## src/rtl/sa_pkg.sv

```systemverilog
// Shared constants, index types and the ACC_W->OUT_W saturation helpers for the
// systolic-array result drain.
package sa_pkg;

    localparam int SA_N  = 4;
    localparam int ACC_W = 20;
    localparam int OUT_W = 16;
    localparam int IDX_W = $clog2(SA_N);

    typedef logic [IDX_W-1:0]   row_idx_t;
    // Element index inside a tile: {row, col}, row-major.
    typedef logic [2*IDX_W-1:0] tile_idx_t;

    localparam row_idx_t  ROW_LAST  = row_idx_t'(SA_N - 1);
    localparam tile_idx_t TILE_LAST = '1;

    typedef enum logic {
        RD_IDLE,
        RD_STREAM
    } rd_state_e;

    // The value fits in OUT_W bits only if every bit above the OUT_W sign bit
    // matches that sign bit.
    function automatic logic sat_ovf(input logic [ACC_W-1:0] v);
        logic [ACC_W-OUT_W:0] top;
        top = v[ACC_W-1:OUT_W-1];
        return !((&top) || !(|top));
    endfunction

    function automatic logic [OUT_W-1:0] sat_clamp(input logic [ACC_W-1:0] v);
        if (!sat_ovf(v)) begin
            return v[OUT_W-1:0];
        end
        return v[ACC_W-1] ? {1'b1, {(OUT_W-1){1'b0}}} : {1'b0, {(OUT_W-1){1'b1}}};
    endfunction

endpackage

```

## src/rtl/sa_sat.sv

```systemverilog
// Combinational signed clamp of one accumulator to the output width, with a
// flag telling whether the value had to be clamped.
module sa_sat
    import sa_pkg::*;
(
    input  logic [ACC_W-1:0] acc_i,
    output logic [OUT_W-1:0] data_o,
    output logic             ovf_o
);

    assign data_o = sat_clamp(acc_i);
    assign ovf_o  = sat_ovf(acc_i);

endmodule

```

## src/rtl/sa_result_drain.sv

```systemverilog
// Captures PE result rows into a ping-pong tile buffer and streams each tile
// out one saturated element per beat, row-major, over valid/ready.
module sa_result_drain
    import sa_pkg::*;
(
    input  logic                  clk,
    input  logic                  rstn,
    input  logic                  in_valid,
    output logic                  in_ready,
    input  logic [SA_N*ACC_W-1:0] in_data,
    output logic                  out_valid,
    input  logic                  out_ready,
    output logic [OUT_W-1:0]      out_data,
    output logic [IDX_W-1:0]      out_row,
    output logic [IDX_W-1:0]      out_col,
    output logic                  out_last,
    output logic                  sat_seen,
    input  logic                  sat_clr
);

    logic [ACC_W-1:0] mem_q [2][SA_N][SA_N];
    logic [1:0]       full_q, full_d;
    logic             wr_sel_q, wr_sel_d;
    logic             rd_sel_q, rd_sel_d;
    row_idx_t         beat_q, beat_d;
    tile_idx_t        elem_q, elem_d;
    logic             in_ready_q, in_ready_d;
    logic             sat_seen_q, sat_seen_d;
    rd_state_e        state_q, state_d;

    logic             wr_fire, wr_done, rd_fire, rd_done;
    row_idx_t         wr_row;
    logic [OUT_W-1:0] sat_data;
    logic             sat_hit;

    assign wr_fire = in_valid && in_ready_q;
    assign wr_done = wr_fire && (beat_q == ROW_LAST);
    assign rd_fire = out_valid && out_ready;
    assign rd_done = rd_fire && (elem_q == TILE_LAST);
    // Bottom array row leaves the array first.
    assign wr_row  = ROW_LAST - beat_q;

    assign out_row = elem_q[2*IDX_W-1:IDX_W];
    assign out_col = elem_q[IDX_W-1:0];

    sa_sat u_sat (
        .acc_i  (mem_q[rd_sel_q][out_row][out_col]),
        .data_o (sat_data),
        .ovf_o  (sat_hit)
    );

    // NOTE: every output of a combinational block gets a default first, so no
    // path through the if-chain can leave a latch behind.
    always_comb begin
        full_d     = full_q;
        wr_sel_d   = wr_sel_q;
        rd_sel_d   = rd_sel_q;
        beat_d     = beat_q;
        elem_d     = elem_q;
        if (wr_fire) begin
            beat_d = wr_done ? '0 : beat_q + 1'b1;
        end
        if (wr_done) begin
            full_d[wr_sel_q] = 1'b1;
            wr_sel_d         = ~wr_sel_q;
        end
        if (rd_fire) begin
            elem_d = rd_done ? '0 : elem_q + 1'b1;
        end
        // The in_ready gate keeps the write bank and the read bank distinct.
        if (rd_done) begin
            full_d[rd_sel_q] = 1'b0;
            rd_sel_d         = ~rd_sel_q;
        end
        in_ready_d = !full_d[wr_sel_d];
        sat_seen_d = sat_clr ? 1'b0 : (sat_seen_q || (rd_fire && sat_hit));
    end

    // NOTE: sequential state uses non-blocking assignments only, so every flop
    // samples the pre-edge values regardless of block ordering.
    always_ff @(posedge clk or negedge rstn) begin
        if (!rstn) begin
            full_q     <= '0;
            wr_sel_q   <= 1'b0;
            rd_sel_q   <= 1'b0;
            beat_q     <= '0;
            elem_q     <= '0;
            in_ready_q <= 1'b1;
            sat_seen_q <= 1'b0;
        end else begin
            full_q     <= full_d;
            wr_sel_q   <= wr_sel_d;
            rd_sel_q   <= rd_sel_d;
            beat_q     <= beat_d;
            elem_q     <= elem_d;
            in_ready_q <= in_ready_d;
            sat_seen_q <= sat_seen_d;
        end
    end

    // NOTE: tile storage has no reset; the full flags decide whether its
    // contents are ever read.
    always_ff @(posedge clk) begin
        if (wr_fire) begin
            for (int j = 0; j < SA_N; j++) begin
                mem_q[wr_sel_q][wr_row][j] <= in_data[j*ACC_W +: ACC_W];
            end
        end
    end

    always_ff @(posedge clk or negedge rstn) begin
        if (!rstn) begin
            state_q <= RD_IDLE;
        end else begin
            state_q <= state_d;
        end
    end

    // Looking at full_d gives zero-bubble starts, including a tile whose last
    // beat lands in the same cycle.
    always_comb begin
        state_d = state_q;
        case (state_q)
            RD_IDLE:   if (full_d[rd_sel_q]) state_d = RD_STREAM;
            RD_STREAM: if (rd_done)          state_d = full_d[rd_sel_d] ? RD_STREAM : RD_IDLE;
            default:                         state_d = RD_IDLE;
        endcase
    end

    always_comb begin
        out_valid = (state_q == RD_STREAM);
        out_last  = out_valid && (elem_q == TILE_LAST);
        out_data  = out_valid ? sat_data : '0;
    end

    assign in_ready = in_ready_q;
    assign sat_seen = sat_seen_q;

endmodule

```

## config.mk

```make
export PLATFORM = asap7
export DESIGN_NAME = sa_result_drain
export DESIGN_NICKNAME = d
export VERILOG_FILES = /design/src/rtl/sa_pkg.sv /design/src/rtl/sa_sat.sv /design/src/rtl/sa_result_drain.sv
export SDC_FILE = /design/constraint.sdc
export NUM_CORES = 1
export LEC_CHECK = 0
export BUFFER_PORTS_ARGS = -buffer_cell BUFx2_ASAP7_75t_R
export CORE_MARGIN = 1
export CORE_UTILIZATION = 25
export CORNER = WC
export CTS_CLUSTER_DIAMETER = 25
export DETAILED_ROUTE_END_ITERATION = 12
export PLACE_DENSITY = 0.52
export SKIP_LAST_GASP = 1
export SYNTH_ARGS = -nofsm -noshare
export SYNTH_HDL_FRONTEND = slang
export SYNTH_SLANG_ARGS = --single-unit
```

## constraint.sdc

```tcl
# times in ps, capacitances in fF
create_clock -name clk -period 1610 [get_ports clk]
set_clock_uncertainty 20 [all_clocks]
set_input_delay 80.5 -clock clk [delete_from_list [all_inputs] [get_ports clk]]
set_output_delay 80.5 -clock clk [all_outputs]
set_load 5 [all_outputs]
```

Word level (Yosys, flattened, before mapping)

Memory sizes are Yosys's and may differ from the RTL's.
Cells that the tools add are included.

Bits in read-only memories: 0
Output and inout port bits: 24
Register bits: 13
Memories: 1
Input bits: 85
Word-level logic and storage cells: 2014
Bits in latches: 0
RAM bits: 640

Magnitude comparators: 10
Multiply operators: 0
Bitwise operators: 969
Reduce and logical (&&, ||, !) cells: 16
$add $sub $neg: 3
Multiplexer cells: 1005
Shift operators: 0
Div/mod/pow operators: 0
Equal/unequal tests: 2

Memory list:

| memory | words | bits a word | read ports | clocked after Yosys merged registers in | write ports | RTL line              | source |
|---|---|---|---|---|---|---|---|
| mem_q  | 2     | 320         | 1          | 0                                       | 1           | sa_result_drain.sv:21 | `logic [ACC_W-1:0] mem_q [2][SA_N][SA_N];` |

Operators with widths:

| cell                                                                         | count |
|---|---|
| 320-bit 2-to-1 mux                                                           | 4 |
| 1-bit 2-to-1 mux                                                             | 976 |
| 1-bit OR                                                                     | 960 |
| 80-bit demux with 2-bit select                                               | 4 |
| 80-bit 2-to-1 mux                                                            | 3 |
| 80-bit binary-select mux with 2-bit select                                   | 1 |
| 16-bit 2-to-1 mux                                                            | 4 |
| 20-bit 2-to-1 mux                                                            | 3 |
| 60-bit 2-to-1 mux                                                            | 1 |
| 20-bit binary-select mux with 2-bit select                                   | 1 |
| 40-bit 2-to-1 mux                                                            | 1 |
| 3-bit >= comparator, second input constant                                   | 3 |
| 1-bit logical AND                                                            | 9 |
| 2-bit inverter with 3-bit output                                             | 3 |
| 1-bit by 2-bit less-than comparator with 1-bit output, second input constant | 4 |
| 2-bit 2-to-1 mux                                                             | 3 |
| 5-bit AND reduction                                                          | 1 |
| 5-bit OR reduction                                                           | 1 |
| 4-bit by 1-bit adder with 4-bit output, second input constant                | 1 |
| 4-bit equality test, second input constant                                   | 1 |
| 4-bit 2-to-1 mux                                                             | 1 |
| 1-bit zero test                                                              | 3 |
| 3-bit by 1-bit less-than comparator with 1-bit output, second input constant | 1 |
| 1-bit inverter                                                               | 3 |
| 10 further kinds                                                             | 13 |

Longest topological paths before layout

Gate-level depths: netlist of run 1.

Word-level depth: 14
Gate-level depth with buffers: 12
Mapped depth without buffers: 8

Modules after synthesis

From an unflattened synthesis of run 1, not the netlist that was laid out.

Cell total of the unflattened synthesis: 3464
Area, all modules: 437.167 µm²

Modules (own cells, without submodules):

| module          | cells each | area each (µm²) | times used | seq. area each (µm²) |
|---|---|---|---|---|
| sa_result_drain | 3404       | 431.743         | 1          | 191.552 |
| sa_sat          | 60         | 5.424           | 1          | 0.000 |

Least setup slack after synthesis of run 1

OpenSTA, ideal clock, no wires.

Path kind: reg2out
From: reg rd_sel_q
To: out out_data[10]
Slack: 961.8 ps
Data arrival time: 547.7 ps
Stages on the path, launching flop included: 12
Path buffers: 3
Cell sequence: DFFASRHQNx1 > BUFx6f > BUFx4f > AND2x2 > AO21x1 > AO22x1 > OR4x1 > AO33x2 > NOR3x1 > OA21x2 > BUFx6f > OA21x2

Cells in the longest elaborated chain, start to end: 13

Ends and longest elaborated chain:

| what                                                      | RTL line               | source |
|---|---|---|
| from (decl)                                               | sa_result_drain.sv:24  | `logic rd_sel_q, rd_sel_d;` |
| from (signal assigned)                                    | sa_result_drain.sv:93  | `rd_sel_q <= rd_sel_d;` |
| memory 2 x 320 bit (*)                                    | -                      |  |
| 80-bit binary-select mux with 2-bit select (*)            | sa_result_drain.sv:47  | `.acc_i (mem_q[rd_sel_q][out_row][out_col]),` |
| 80-bit 2-to-1 mux (implied by the code) (*) (2 in series) | sa_result_drain.sv:47  |  |
| 20-bit binary-select mux with 2-bit select (*)            | sa_result_drain.sv:47  |  |
| 20-bit 2-to-1 mux (implied by the code) (*) (2 in series) | sa_result_drain.sv:47  |  |
| 5-bit OR reduction                                        | sa_pkg.sv:27           | `return !((&top) \|\| !(\|top));` |
| 1-bit zero test                                           | sa_pkg.sv:27           |  |
| 1-bit logical OR                                          | sa_pkg.sv:27           |  |
| 1-bit 2-to-1 mux                                          | sa_pkg.sv:31           | `if (!sat_ovf(v)) begin` |
| 16-bit 2-to-1 mux (*)                                     | sa_pkg.sv:34           | `return v[ACC_W-1] ? {1'b1, {(OUT_W-1){1'b0}}} : {1'b0, {(OUT_W-1){1'b1}}};` |
| 16-bit 2-to-1 mux (*)                                     | sa_result_drain.sv:133 | `out_data = out_valid ? sat_data : '0;` |
| to (decl)                                                 | sa_result_drain.sv:13  | `output logic [OUT_W-1:0] out_data,` |

Every way passes the cells marked *; elsewhere a longest branch is shown, timed or not. The select of a mux whose other input is x is not followed.

Worst setup path in the final report of run 1

From: reg rd_sel_q
To: out out_data[9]

The elaborated chain is that of the path after synthesis.

==> metrics.log, run 1 <==
[metrics] number of failing hold endpoints at the final stage: 0
[metrics] P_sw: 763.8 uW
[metrics] sequential area share after synthesis: 43.90%
[metrics] height of the die: 43.78 um
[metrics] placed wire-length estimate: 6831 um
[metrics] Max clock buf depth: 3
[metrics] count of final max-slew check failures: 0
[metrics] clock power share: 13.3%
[metrics] # nets final: 3679
[metrics] internal power summed over all cells: 1475 uW
[metrics] chain of cells forming the critical path: BUFx5 -> BUFx5 -> NAND2x1 -> OA211x2 -> OA33x2 -> AND3x1 -> AOI211x1 -> NOR3x1 -> AOI22x1 -> OA21x2 -> BUFx2
[metrics] routed wire length: 11090 um
[metrics] path type of the worst min-delay path: primary input to flop
[metrics] max capacitance violation total: 0
[metrics] cell type of the slowest stage on the worst timing path: BUFx5
[metrics] total of warnings raised by yosys: 1
[metrics] minimum period implied by the final worst setup slack: 1169 ps
[metrics] startpoint of the most critical hold path: in_data[8]
[metrics] data arrival time of the critical path: 1068 ps
[metrics] core box area: 1736 um^2
[metrics] ratio of cells with drive above 1 in the final layout: 24.39%
[metrics] Clk Tree Root Cell: BUFx8
[metrics] critical setup path kind: flop to output port
[metrics] CTS tree: done
[metrics] wire length on M4: 713 um
[metrics] Post-Synthesis Mean Instance Area: 0.1250 um^2
[metrics] post-CTS clock slew at the launch and capture registers of the worst setup and hold paths: 26 ps
[metrics] number of inserted diodes: 0
[metrics] cell family with the largest share of critical-path delay: compound AO/OA/AOI/OAI gates
[metrics] power density over cell area: 4787 nW/um^2
[metrics] register-to-register setup slack: 670 ps
[metrics] overall die area: 1916 um^2
[metrics] post-detailed-route DRC marker count: 0
[metrics] leakage power: 4.903 uW
[metrics] Total GRT Usage: 6.799%
[metrics] Critical Path Sink Type: output port
[metrics] antenna violation net count after detailed routing: 0
[metrics] FF-to-FF path depth: 11
[metrics] Initial DRC Count: 785
[metrics] setup fix buffers added after clock tree synthesis: 0
[metrics] Routed wire per std cell: 2.765 um
[metrics] count of vias placed by the detailed router: 29563
[metrics] Hold EP: mem_q[0][68]
[metrics] CTS HTree Levels: 2
[metrics] Site Rows: 154
[metrics] sequential fraction of design power: 39.8%
[metrics] clock buffers created by TritonCTS: 39
[metrics] Area growth, synth to finish: 7.435%
[metrics] First-pass DRT Iterations: 6
[metrics] number of buffers and inverters on the critical path: 3
[metrics] effective utilization at floorplan: 25.14%
[metrics] type of element launching the critical path: flop
[metrics] slew at the pin closest to its max-slew limit: 277.5 ps
[metrics] M2 Routed Length: 4809 um
[metrics] library cells used by synthesis: 34
[metrics] CP Max Fanout: 79
[metrics] outcome: completed
[metrics] synthesized netlist cell count: 3491
[metrics] average via count per standard cell: 7.370
[metrics] Final Power: 2244 uW
[metrics] cell seen most often among critical-path stages: BUFx5
[metrics] peak clock frequency supported by timing: 855.6 MHz
[metrics] fraction of power spent switching nets: 34.04%
[metrics] number of I/O pins: 109
[metrics] Hold-fix buffers, CTS: 172
[metrics] netlist area before placement: 436.3 um^2
[metrics] end of the worst register-to-register path: sat_seen
[metrics] pin count of the biggest net entering global routing: 84
[metrics] wire length on M3: 5289 um
[metrics] Hold Path Stages: 4
[metrics] first-pass GRT wire length: 16050 um
[metrics] number of global-route vias before repair: 26014
[metrics] post-cts resize count: 0
[metrics] share of the clock period used by the worst path: 72.60%
[metrics] maximum vdd ir drop: 1819 uV
[metrics] start of the worst register-to-register path: rd_sel_q
[metrics] final global-route overflow total: 0
[metrics] final setup violation count: 0
[metrics] #FFs+latches synth: 653
[metrics] overall die width: 43.78 um
[metrics] data required time at the worst endpoint: 1510 ps
[metrics] placer's final routability congestion estimate: 0.5477
[metrics] slew margin rel.: 13.27%
[metrics] Fin Setup TNS: 0 ps
[metrics] combinational group share of total power: 46.9%
[metrics] number of port buffers: 108
[metrics] longest individual stage delay on the worst path: 151 ps
[metrics] unrepaired setup endpoints after global routing: no
[metrics] clock network latency to the later pin of the worst-skew pair: 143 ps
[metrics] clock sink count: 653
==> area by class of cell <==
cell class / count / area, um^2
multi-input combinational: 2251 / 209.5
timing repair buffer: 327 / 25.30
inverter: 309 / 13.63
fill: 7807 / 1267
tie: 13 / 0.5686
clock inverter: 7 / 1.123
tap: 386 / 11.26
sequential: 653 / 191.6
clock buffer: 65 / 15.80
==> state kept, by name (all words and copies together), names as in the netlist <==
register,flops
mem_q,640
full_q,2
wr_sel_q,1
in_ready,1
sat_seen,1
rd_sel_q,1
out_valid,1
beat_q,2
elem_q,4
==> synthesized netlist by cell type (all sizes together) <==
library cell    n  area share, %
DFFASRHQN      13            1.1
INV           309            3.1
AO22           10           0.30
OR4             2          0.047
OA33            6           0.20
AND5            1          0.067
NOR2          570             11
OAI21           2          0.053
AOI221          2          0.094
AOI21           1          0.027
OR3           134            2.7
TIEHI           1          0.010
AOI211          5           0.20
NOR3            1          0.037
AO21          721             14
AO33           16           0.53
XNOR2           7           0.26
OR2             2          0.040
OA211         287            7.7
BUF           277            5.0
AO221           2          0.067
NAND2         300            6.0
AND3           17           0.34
AOI22           1          0.033
DFFHQN        640             43
AND2          131            2.6
OA31            2           0.10
AO32            2          0.053
OA21           29           0.68
==> layer usage <==
metal / up-vias / track usage (%) / part of all wire [%]
M7: - / 0 / 0
M6: 0 / 0 / 0
M5: 0 / 1.274 / 2.5
M4: 139 / 1.372 / 6.4
M3: 1091 / 13.78 / 48
M2: 16597 / 16.60 / 43
M1: 11736 / - / -
==> placed cells by master, fill, tap and decap left out, drive strengths merged, types with 7 or more instances in the layout <==
master and count:
OR3 134, AND3 17, AO33 16, BUF 392, OA211 287, TIEHI 13
AO21 721, XNOR2 7, AO22 10, NOR2 570, INV 314, AND2 131
DFFHQN 640, DFFASRHQN 13, NAND2 300, OA21 29
==> power groups by stage <==
stage,clock network (uW),registers (uW),logic [uW]
4_1_cts,303,894,1060
5_1_grt,314,906,1110
3_3_place_gp,0,908,1040
3_5_place_dp,0,906,1040
6_report,298,893,1050
2_1_floorplan,0,892,921
==> worst reg2reg max path, stage by stage, from the launching register on <==
cell and delay, ps:
DFFASRHQNx1 111, BUFx5 118, BUFx5 177, NAND2x1 60
OA211x2 62, OA33x2 61, AND3x1 35, AOI211x1 42
NOR3x1 38, AOI22x1 101, AO22x1 61, BUFx2 28
==> logic make-up (layout without fill, tap and decap cells) <==
| kind of cell | Yosys count | count (layout) | synth area share, % |
|---|---|---|---|
| simple gates | 1158 | 1158 | 23.29 |
| compound gates | 1086 | 1086 | 24.47 |
| flops | 653 | 653 | 43.90 |
| buf+inv | 586 | 708 | 8.067 |
| xor+xnor | 7 | 7 | 0.2573 |
| other cells | 1 | 13 | 0.01003 |
==> metrics by stage <==
step	worst slack [ps]	instances	area, um^2	util [%]	hold slack (ps)
after floorplan	961.8	3503	436.8	-	17.66
after global placement	622.7	3767	439.3	25.31	78.74
after detailed placement	618.2	3767	439.3	25.31	78.66
after CTS	448.3	4011	468.7	27.01	1.827
after global routing	400.9	4011	468.7	27.01	5.312
final	441.2	4011	468.7	27.01	16.72
==> worst max path at each step <==
stage,from,endpoint,slack [ps],cells past startpoint
5_1_grt,rd_sel_q,out_data[5],401,11
6_report,rd_sel_q,out_data[9],441,11
2_1_floorplan,rd_sel_q,out_data[10],962,11
4_1_cts,rd_sel_q,out_data[1],448,11
3_3_place_gp,rd_sel_q,out_data[4],623,10
3_5_place_dp,rd_sel_q,out_data[1],618,11
Power figures use the tool's default switching activity.
==> inputs of run 2 (changes only) <==
--- a/config.mk
+++ b/config.mk
@@ -11,7 +11,7 @@
 export CORNER = WC
 export CTS_CLUSTER_DIAMETER = 25
 export DETAILED_ROUTE_END_ITERATION = 12
-export PLACE_DENSITY = 0.52
+export PLACE_DENSITY = 0.54
 export SKIP_LAST_GASP = 1
 export SYNTH_ARGS = -nofsm -noshare
 export SYNTH_HDL_FRONTEND = slang
==> constraint.sdc (replaced) <==
# times in ps, capacitances in fF
create_clock -name clk -period 980 [get_ports clk]
set_clock_uncertainty 20 [all_clocks]
set_input_delay 49 -clock clk [delete_from_list [all_inputs] [get_ports clk]]
set_output_delay 49 -clock clk [all_outputs]
set_load 5 [all_outputs]
==> run 2 against run 1 <==
  * Register-to-register slack worse by 400 ps
  * Sequential power up 63%
  * Non-clock buffer count up 185
  * Critical endpoint is now out_data[4]
  * Largest cell class unchanged
==> metrics.log, run 2 (synthesis gave the netlist of run 1 again) <==
[metrics] number of flip-flops under the largest register name: 640 (unchanged)
[metrics] FF/Latch Area: 191.6 um^2 (unchanged)
[metrics] Top Registers: mem_q (640), elem_q (4)
[metrics] layout filler cell count: 7824 (+0.22%)
[metrics] area of combinational cells with multiple inputs: 209.6 um^2 (about the same)
[metrics] placer's final routability congestion estimate: 0.5365 (-2.0%)
[metrics] cell area after layout: 483.6 um^2 (+3.2%)
[metrics] CTS HTree Levels: 2 (unchanged)
[metrics] final global-route overflow total: 0 (unchanged)
[metrics] Hold Path Stages: 5 (+1)
[metrics] number of port buffers: 108 (unchanged)
[metrics] Site Rows: 154 (unchanged)
[metrics] routed wire length: 11040 um (-0.44%)
[metrics] minimum period implied by the final worst setup slack: 948.6 ps
[metrics] total cell area at the placement stage: 440.2 um^2 (+0.21%)
[metrics] antenna violation net count after detailed routing: 0 (unchanged)
[metrics] pin count of the biggest net entering global routing: 93 (+11%)
[metrics] core box area: 1736 um^2 (unchanged)
[metrics] most frequent cells in the layout: 721 x AO21x1, 640 x DFFHQNx1, 569 x NOR2x1
[metrics] Critical Path Sink Type: output port
[metrics] data arrival time of the critical path: 880 ps (-189 ps)
[metrics] share of the clock period used by the worst path: 96.79%
[metrics] post-CTS clock slew at the launch and capture registers of the worst setup and hold paths: 25 ps (-2 ps)
[metrics] peak clock frequency supported by timing: 1054 MHz
[metrics] First-pass DRT Iterations: 4 (-2)
[metrics] maximum vdd ir drop: 3026 uV (+66%)
[metrics] post-detailed-route DRC marker count: 0 (unchanged)
[metrics] number of inserted diodes: 0 (unchanged)
[metrics] outcome: completed
[metrics] Fin Setup TNS: 0 ps (unchanged)
[metrics] slew at the pin closest to its max-slew limit: 317.3 ps (+39.75 ps)
[metrics] FF-to-FF path depth: 12 (+1)
[metrics] count of vias placed by the detailed router: 30308 (+2.5%)
[metrics] unrepaired setup endpoints after global routing: yes
[metrics] overall die area: 1916 um^2 (unchanged)
[metrics] critical setup path kind: flop to output port
[metrics] CP Max Fanout: 64 (-19%)
[metrics] clock network latency to the later pin of the worst-skew pair: 145 ps (about the same)
[metrics] Routed wire per std cell: 2.631 um (-4.8%)
[metrics] power density over cell area: 7773 nW/um^2 (+62%)
[metrics] Final Power: 3759 uW (+68%)
[metrics] first-pass GRT wire length: 16090 um (+0.21%)
[metrics] CTS tree: done
[metrics] slew margin rel.: 0.8466% (-12 points)
[metrics] clock sink count: 653 (unchanged)
[metrics] path type of the worst min-delay path: primary input to flop
[metrics] count of final max-slew check failures: 0 (unchanged)
[metrics] Max clock buf depth: 3 (unchanged)
[metrics] Fin Hold WS: 13.82 ps (-2.895 ps)
[metrics] average via count per standard cell: 7.223 (-2.0%)
[metrics] placed wire-length estimate: 6809 um (-0.32%)
[metrics] # nets final: 3864 (+5.0%)
[metrics] effective utilization at floorplan: 25.14% (unchanged)
[metrics] number of failing hold endpoints at the final stage: 0 (unchanged)
[metrics] type of element launching the critical path: flop
[metrics] Total GRT Usage: 6.759% (-0.040 points)
[metrics] overall die width: 43.78 um (unchanged)
[metrics] Non-Filler Instances: 4196 (+4.6%)
[metrics] height of the die: 43.78 um (unchanged)
[metrics] number of cells after detailed placement: 3778 (+0.29%)
[metrics] leakage power: 5.124 uW (+4.5%)
[metrics] Area growth, synth to finish: 10.84%
[metrics] Clk Tree Root Cell: BUFx8
[metrics] clock buffers created by TritonCTS: 39 (unchanged)
[metrics] ratio of cells with drive above 1 in the final layout: 28.08% (+3.7 points)
[metrics] register containing the most flip-flops in the final layout: mem_q
[metrics] number of global-route vias before repair: 26763 (+2.9%)
[metrics] Initial DRC Count: 769 (-2.0%)
[metrics] final setup violation count: 0 (unchanged)
[metrics] most common library cell in the layout ignoring fill and taps: AO21x1
[metrics] data required time at the worst endpoint: 911 ps (-599 ps)
[metrics] max capacitance violation total: 0 (unchanged)
[metrics] number of I/O pins: 109 (unchanged)
run 2: where the power goes:
group          internal (uW)  switching [uW]
logic                    965             814
clock network            286             227
registers               1230             227
run 2: worst max-delay path: stages (launching register included):
cell	delay (ps)
DFFASRHQNx1	119
BUFx6f	55
BUFx6f	75
BUFx6f	101
NAND2x1	25
OA211x2	59
OR3x1	49
AO33x2	70
AO21x1	41
OA21x2	38
BUFx2	41
run 2: stage by stage:
step	setup WS, ps	utilization [%]
floorplan	363.3	-
global placement	158.6	25.36
detailed placement	153.7	25.36
CTS	9.923	27.85
global route	-3.913	27.86
finish	31.45	27.86
run 2: cell type report:
cell class | count | share of cell area (%)
multi-input cells | 2251 | 43.33
flip-flops and latches | 653 | 39.61
repair buffers | 512 | 8.089
clock buffers | 64 | 3.494
inverters | 309 | 2.825
well taps | 386 | 2.327
clock inverters | 8 | 0.2050
tie cells | 13 | 0.1176
run 2: timing repair:
| item | 4_1_cts | 5_1_grt |
|---|---|---|
| pin swaps | 0 | 1 |
| hold endpoints to repair | 660 | 0 |
| endpoints found under the setup margin | 15 | 15 |
| hold buffers | 345 | 0 |
| setup buffers | 0 | 1 |
| gates resized for setup | 3 | 7 |
run 2: per-layer routing:
metal / GRT usage, % / routed length, um
M2: 16.32 / 4738
M3: 14.06 / 5379
M4: 1.222 / 658
M5: 1.131 / 264
M6: 0 / 0
M7: 0 / 0
run 2: path summary, 6_finish.rpt:
path | end | start | slack (ps)
min in group asynchronous | elem_q[0] | rstn | 19
hold / removal | mem_q[1][48] | in_data[28] | 14
hold reg to reg | mem_q[0][289] | mem_q[0][289] | 80
setup / recovery | out_data[4] | rd_sel_q | 31
setup reg to reg | sat_seen | rd_sel_q | 270
max in group asynchronous | elem_q[3] | rstn | 818
==> inputs of run 3 (changes only) <==
--- a/config.mk
+++ b/config.mk
@@ -11,8 +11,11 @@
 export CORNER = WC
 export CTS_CLUSTER_DIAMETER = 25
 export DETAILED_ROUTE_END_ITERATION = 12
+export GPL_ROUTABILITY_DRIVEN = 0
 export PLACE_DENSITY = 0.54
 export SKIP_LAST_GASP = 1
 export SYNTH_ARGS = -nofsm -noshare
 export SYNTH_HDL_FRONTEND = slang
+export SYNTH_HIERARCHICAL = 1
+export SYNTH_MINIMUM_KEEP_SIZE = 0
 export SYNTH_SLANG_ARGS = --single-unit
==> run 3 against run 2 <==
  * Global-route usage up 0.16 points
  * Sequential cell count unchanged
  * Register-to-register slack worse by 79 ps
  * Sequential power about the same
  * Clock power down 7.6%
  * Area after synthesis up 0.20%
  * First-iteration DRC count down 1.0%
  * Utilization about the same
  * Wire length up 3.0%
==> metrics.log, run 3 <==
[metrics] post-detailed-route DRC marker count: 0 (unchanged)
[metrics] chain of cells forming the critical path: BUFx3 -> BUFx12f -> OA211x2 -> OR3x1 -> AND3x1 -> OR4x1 -> AND3x1 -> BUFx2 -> AND3x1 -> OR3x1 -> AND2x2 -> BUFx2
[metrics] peak clock frequency supported by timing: 1033 MHz (-2.0%)
[metrics] count of vias placed by the detailed router: 30830 (+1.7%)
[metrics] Max clock buf depth: 3 (unchanged)
[metrics] CTS tree: done
[metrics] power density over cell area: 7859 nW/um^2 (+1.1%)
[metrics] FF-to-FF path depth: 13 (+1)
[metrics] pin count of the biggest net entering global routing: 82 (-12%)
[metrics] ratio of cells with drive above 1 in the final layout: 28.23% (+0.14 points)
[metrics] slew at the pin closest to its max-slew limit: 270.5 ps (-46.79 ps)
[metrics] P_sw: 1313 uW (+3.5%)
[metrics] synthesized netlist cell count: 3464 (-0.77%)
[metrics] Simple-Gate Fraction of Synth Area: 23.92% (+0.63 points)
[metrics] cell taking the most area after synthesis: DFFHQNx1
[metrics] register-to-register setup slack: 191 ps (-79 ps)
[metrics] sequential fraction of design power: 38.7% (-0.2 points)
[metrics] area fraction in compound gates after synthesis: 24.07% (-0.40 points)
[metrics] Initial DRC Count: 761 (-1.0%)
[metrics] core box area: 1736 um^2 (unchanged)
[metrics] data arrival time of the critical path: 899 ps (+19 ps)
[metrics] Setup WS post-layout: 12.38 ps (-19.07 ps)
[metrics] type of element launching the critical path: flop
[metrics] slew margin rel.: 15.47% (+15 points)
[metrics] count of final max-slew check failures: 0 (unchanged)
[metrics] most frequent cells in the layout: 686 x AO21x1, 640 x DFFHQNx1, 572 x NOR2x1
[metrics] number of flip-flops under the largest register name: 640 (unchanged)
[metrics] Site Rows: 154 (unchanged)
[metrics] CTS HTree Levels: 2 (unchanged)
[metrics] average via count per standard cell: 7.388 (+2.3%)
[metrics] total of warnings raised by yosys: 33 (+32)
[metrics] number of failing hold endpoints at the final stage: 0 (unchanged)
[metrics] number of I/O pins: 109 (unchanged)
[metrics] overall die width: 43.82 um (about the same)
[metrics] highest signal layer in the routed design: M5
[metrics] Synth top area share: 42.69% (-0.086 points)
[metrics] main combinational cell family by area after synthesis: compound AO/OA/AOI/OAI gates
[metrics] wire length on M4: 826 um (+26%)
[metrics] unrepaired setup endpoints after global routing: yes
[metrics] leakage power: 5.114 uW (-0.20%)
[metrics] adder-cell area share of the yosys netlist: 0% (unchanged)
[metrics] critical setup path kind: flop to output port
[metrics] height of the die: 43.82 um (about the same)
[metrics] data required time at the worst endpoint: 911 ps (about the same)
[metrics] First-pass DRT Iterations: 4 (unchanged)
[metrics] synthesized-area fraction occupied by xor and xnor cells: 0.2935% (+0.036 points)
[metrics] # nets final: 3844 (-0.52%)
[metrics] effective utilization at floorplan: 25.19% (+0.050 points)
[metrics] antenna violation net count after detailed routing: 0 (unchanged)
[metrics] M2 Routed Length: 5046 um (+6.5%)
[metrics] Clk Tree Root Cell: BUFx8
[metrics] first-pass GRT wire length: 16430 um (+2.2%)
[metrics] most used standard cell by instance count after synthesis: AO21x1
[metrics] wire length on M3: 5329 um (-0.93%)
[metrics] final global-route overflow total: 0 (unchanged)
[metrics] Routed wire per std cell: 2.725 um (+3.5%)
[metrics] Critical Path Sink Type: output port
[metrics] Top Registers: mem_q (640), elem_q (4)
[metrics] #FFs+latches synth: 653 (unchanged)
[metrics] Total GRT Usage: 6.919% (+0.16 points)
[metrics] share of flip-flops with an asynchronous set or reset: 1.991% (unchanged)
[metrics] placed wire-length estimate: 6953 um (+2.1%)
[metrics] longest individual stage delay on the worst path: 96 ps (-24 ps)
[metrics] routed wire length: 11370 um (+3.0%)
[metrics] synth top area cells: DFFHQNx1 43%, AO21x1 14%, NOR2x1 11%
[metrics] Final Power: 3794 uW (+0.93%)
[metrics] fraction of power spent switching nets: 34.61% (+0.86 points)
[metrics] outcome: completed
[metrics] clock buffers created by TritonCTS: 37 (-5.1%)
[metrics] netlist area before placement: 437.2 um^2 (+0.20%)
[metrics] top_reg_cell synth: DFFHQNx1
[metrics] Post-Place Setup Slack: 113.1 ps (-40.59 ps)
[metrics] post-CTS clock slew at the launch and capture registers of the worst setup and hold paths: 25 ps (about the same)
[metrics] final setup violation count: 0 (unchanged)
[metrics] maximum vdd ir drop: 3638 uV (+20%)
[metrics] overall die area: 1920 um^2 (+0.19%)
[metrics] CP Max Fanout: 81 (+27%)
[metrics] register containing the most flip-flops in the final layout: mem_q
[metrics] Area growth, synth to finish: 10.43%
[metrics] number of inserted diodes: 0 (unchanged)
[metrics] library cells used by synthesis: 33 (-2.9%)
[metrics] clock network latency to the later pin of the worst-skew pair: 140 ps (-5 ps)
[metrics] most common library cell in the layout ignoring fill and taps: AO21x1
[metrics] clock sink count: 653 (unchanged)
[metrics] minimum period implied by the final worst setup slack: 967.6 ps (+19.07 ps)
[metrics] max capacitance violation total: 0 (unchanged)
[metrics] number of global-route vias before repair: 27095 (+1.2%)
[metrics] Post-Synthesis Mean Instance Area: 0.1262 um^2 (+0.98%)
[metrics] share of the clock period used by the worst path: 98.74% (+1.9 points)
[metrics] number of port buffers: 108 (unchanged)
[metrics] combinational group share of total power: 48.8% (+1.4 points)
[metrics] top cells by count, synth: 686 x AO21x1, 640 x DFFHQNx1, 572 x NOR2x1
[metrics] clock power share: 12.5% (-1.2 points)
[metrics] cell type of the slowest stage on the worst timing path: DFFASRHQNx1
[metrics] cell seen most often among critical-path stages: AND3x1
[metrics] sequential area share after synthesis: 43.82% (-0.088 points)
[metrics] internal power summed over all cells: 2476 uW (-0.39%)
[metrics] path type of the worst min-delay path: primary input to async pin
==> run 3: cell count changes in the layout (fill, tap and decap cells not counted), moves of 12 or more <==
cell     delta
INVx1      -38
AND3x1     +33
AOI22x1    +12
OR3x1      -29
OA211x2    -42
AO21x1     -35
OA21x2     +18
==> run 3: cell type report <==
class                   instances  area, um^2
clock buffers                  58       14.94
clock inverters                 9      0.8165
repair inverters                1     0.08748
flip-flops and latches        653       191.6
well taps                     386       11.26
repair buffers                518       40.40
inverters                     270       11.96
fillers                      7783        1253
multi-input cells            2265       211.2
tie cells                      13      0.5686
==> run 3: logic make-up after synthesis <==
family / Yosys count
AO/OA/AOI/OAI: 1064
XOR/XNOR: 8
buffers and inverters: 545
flip-flops: 653
other: 1
AND/OR/NAND/NOR: 1193
==> run 3: timing repair <==
action,4_1_cts,5_1_grt
hold endpoints to repair,662,0
cloned,1,0
resized for setup,14,14
hold buffers,334,0
endpoints found under the setup margin,15,15
setup buffers,10,0
pin swaps,1,0
==> run 3: routing by layer <==
metal | up-vias | global-route usage [%]
M3 | 1264 | 13.77
M2 | 17332 | 17.48
M7 | - | 0
M1 | 12093 | -
M6 | 0 | 0
M4 | 141 | 1.575
M5 | 0 | 0.7930
==> run 3: worst max-delay path: cells and delay by family (launching register included) <==
family,cells,cell delay [ps]
compound gates,1,86
buf+inv,4,199
simple gates,7,322
flops,1,96
==> run 3: per-stage QoR <==
| stage | std cells | util, % | TNS [ps] | hold WS [ps] | instance area (um^2) |
|---|---|---|---|---|---|
| 6_report | 4173 | 27.82 | 0 | 8.698 | 482.8 |
| 5_1_grt | 4173 | 27.82 | -5.311 | 2.688 | 482.8 |
| 4_1_cts | 4173 | 27.79 | 0 | 0.9494 | 482.4 |
| 3_5_place_dp | 3761 | 25.40 | 0 | 47.70 | 440.9 |
| 3_3_place_gp | 3761 | 25.40 | 0 | 46.15 | 440.9 |
| 2_1_floorplan | 3476 | - | 0 | -13.84 | 437.7 |
==> run 3: worst paths after layout <==
check	endpoint	startpoint
min	sat_seen	rstn
max in group asynchronous	in_ready	rstn
max	out_data[3]	rd_sel_q
min in group clk	elem_q[0]	out_ready
min reg2reg	mem_q[0][266]	mem_q[0][266]
max reg2reg	sat_seen	rd_sel_q
==> run 3: power by group through the flow <==
stage	combinational, uW	sequential, uW	clock (uW)
floorplan	1540	1470	0
global placement	1760	1490	0
detailed placement	1760	1490	0
CTS	1850	1470	480
global route	1940	1490	498
finish	1850	1470	475
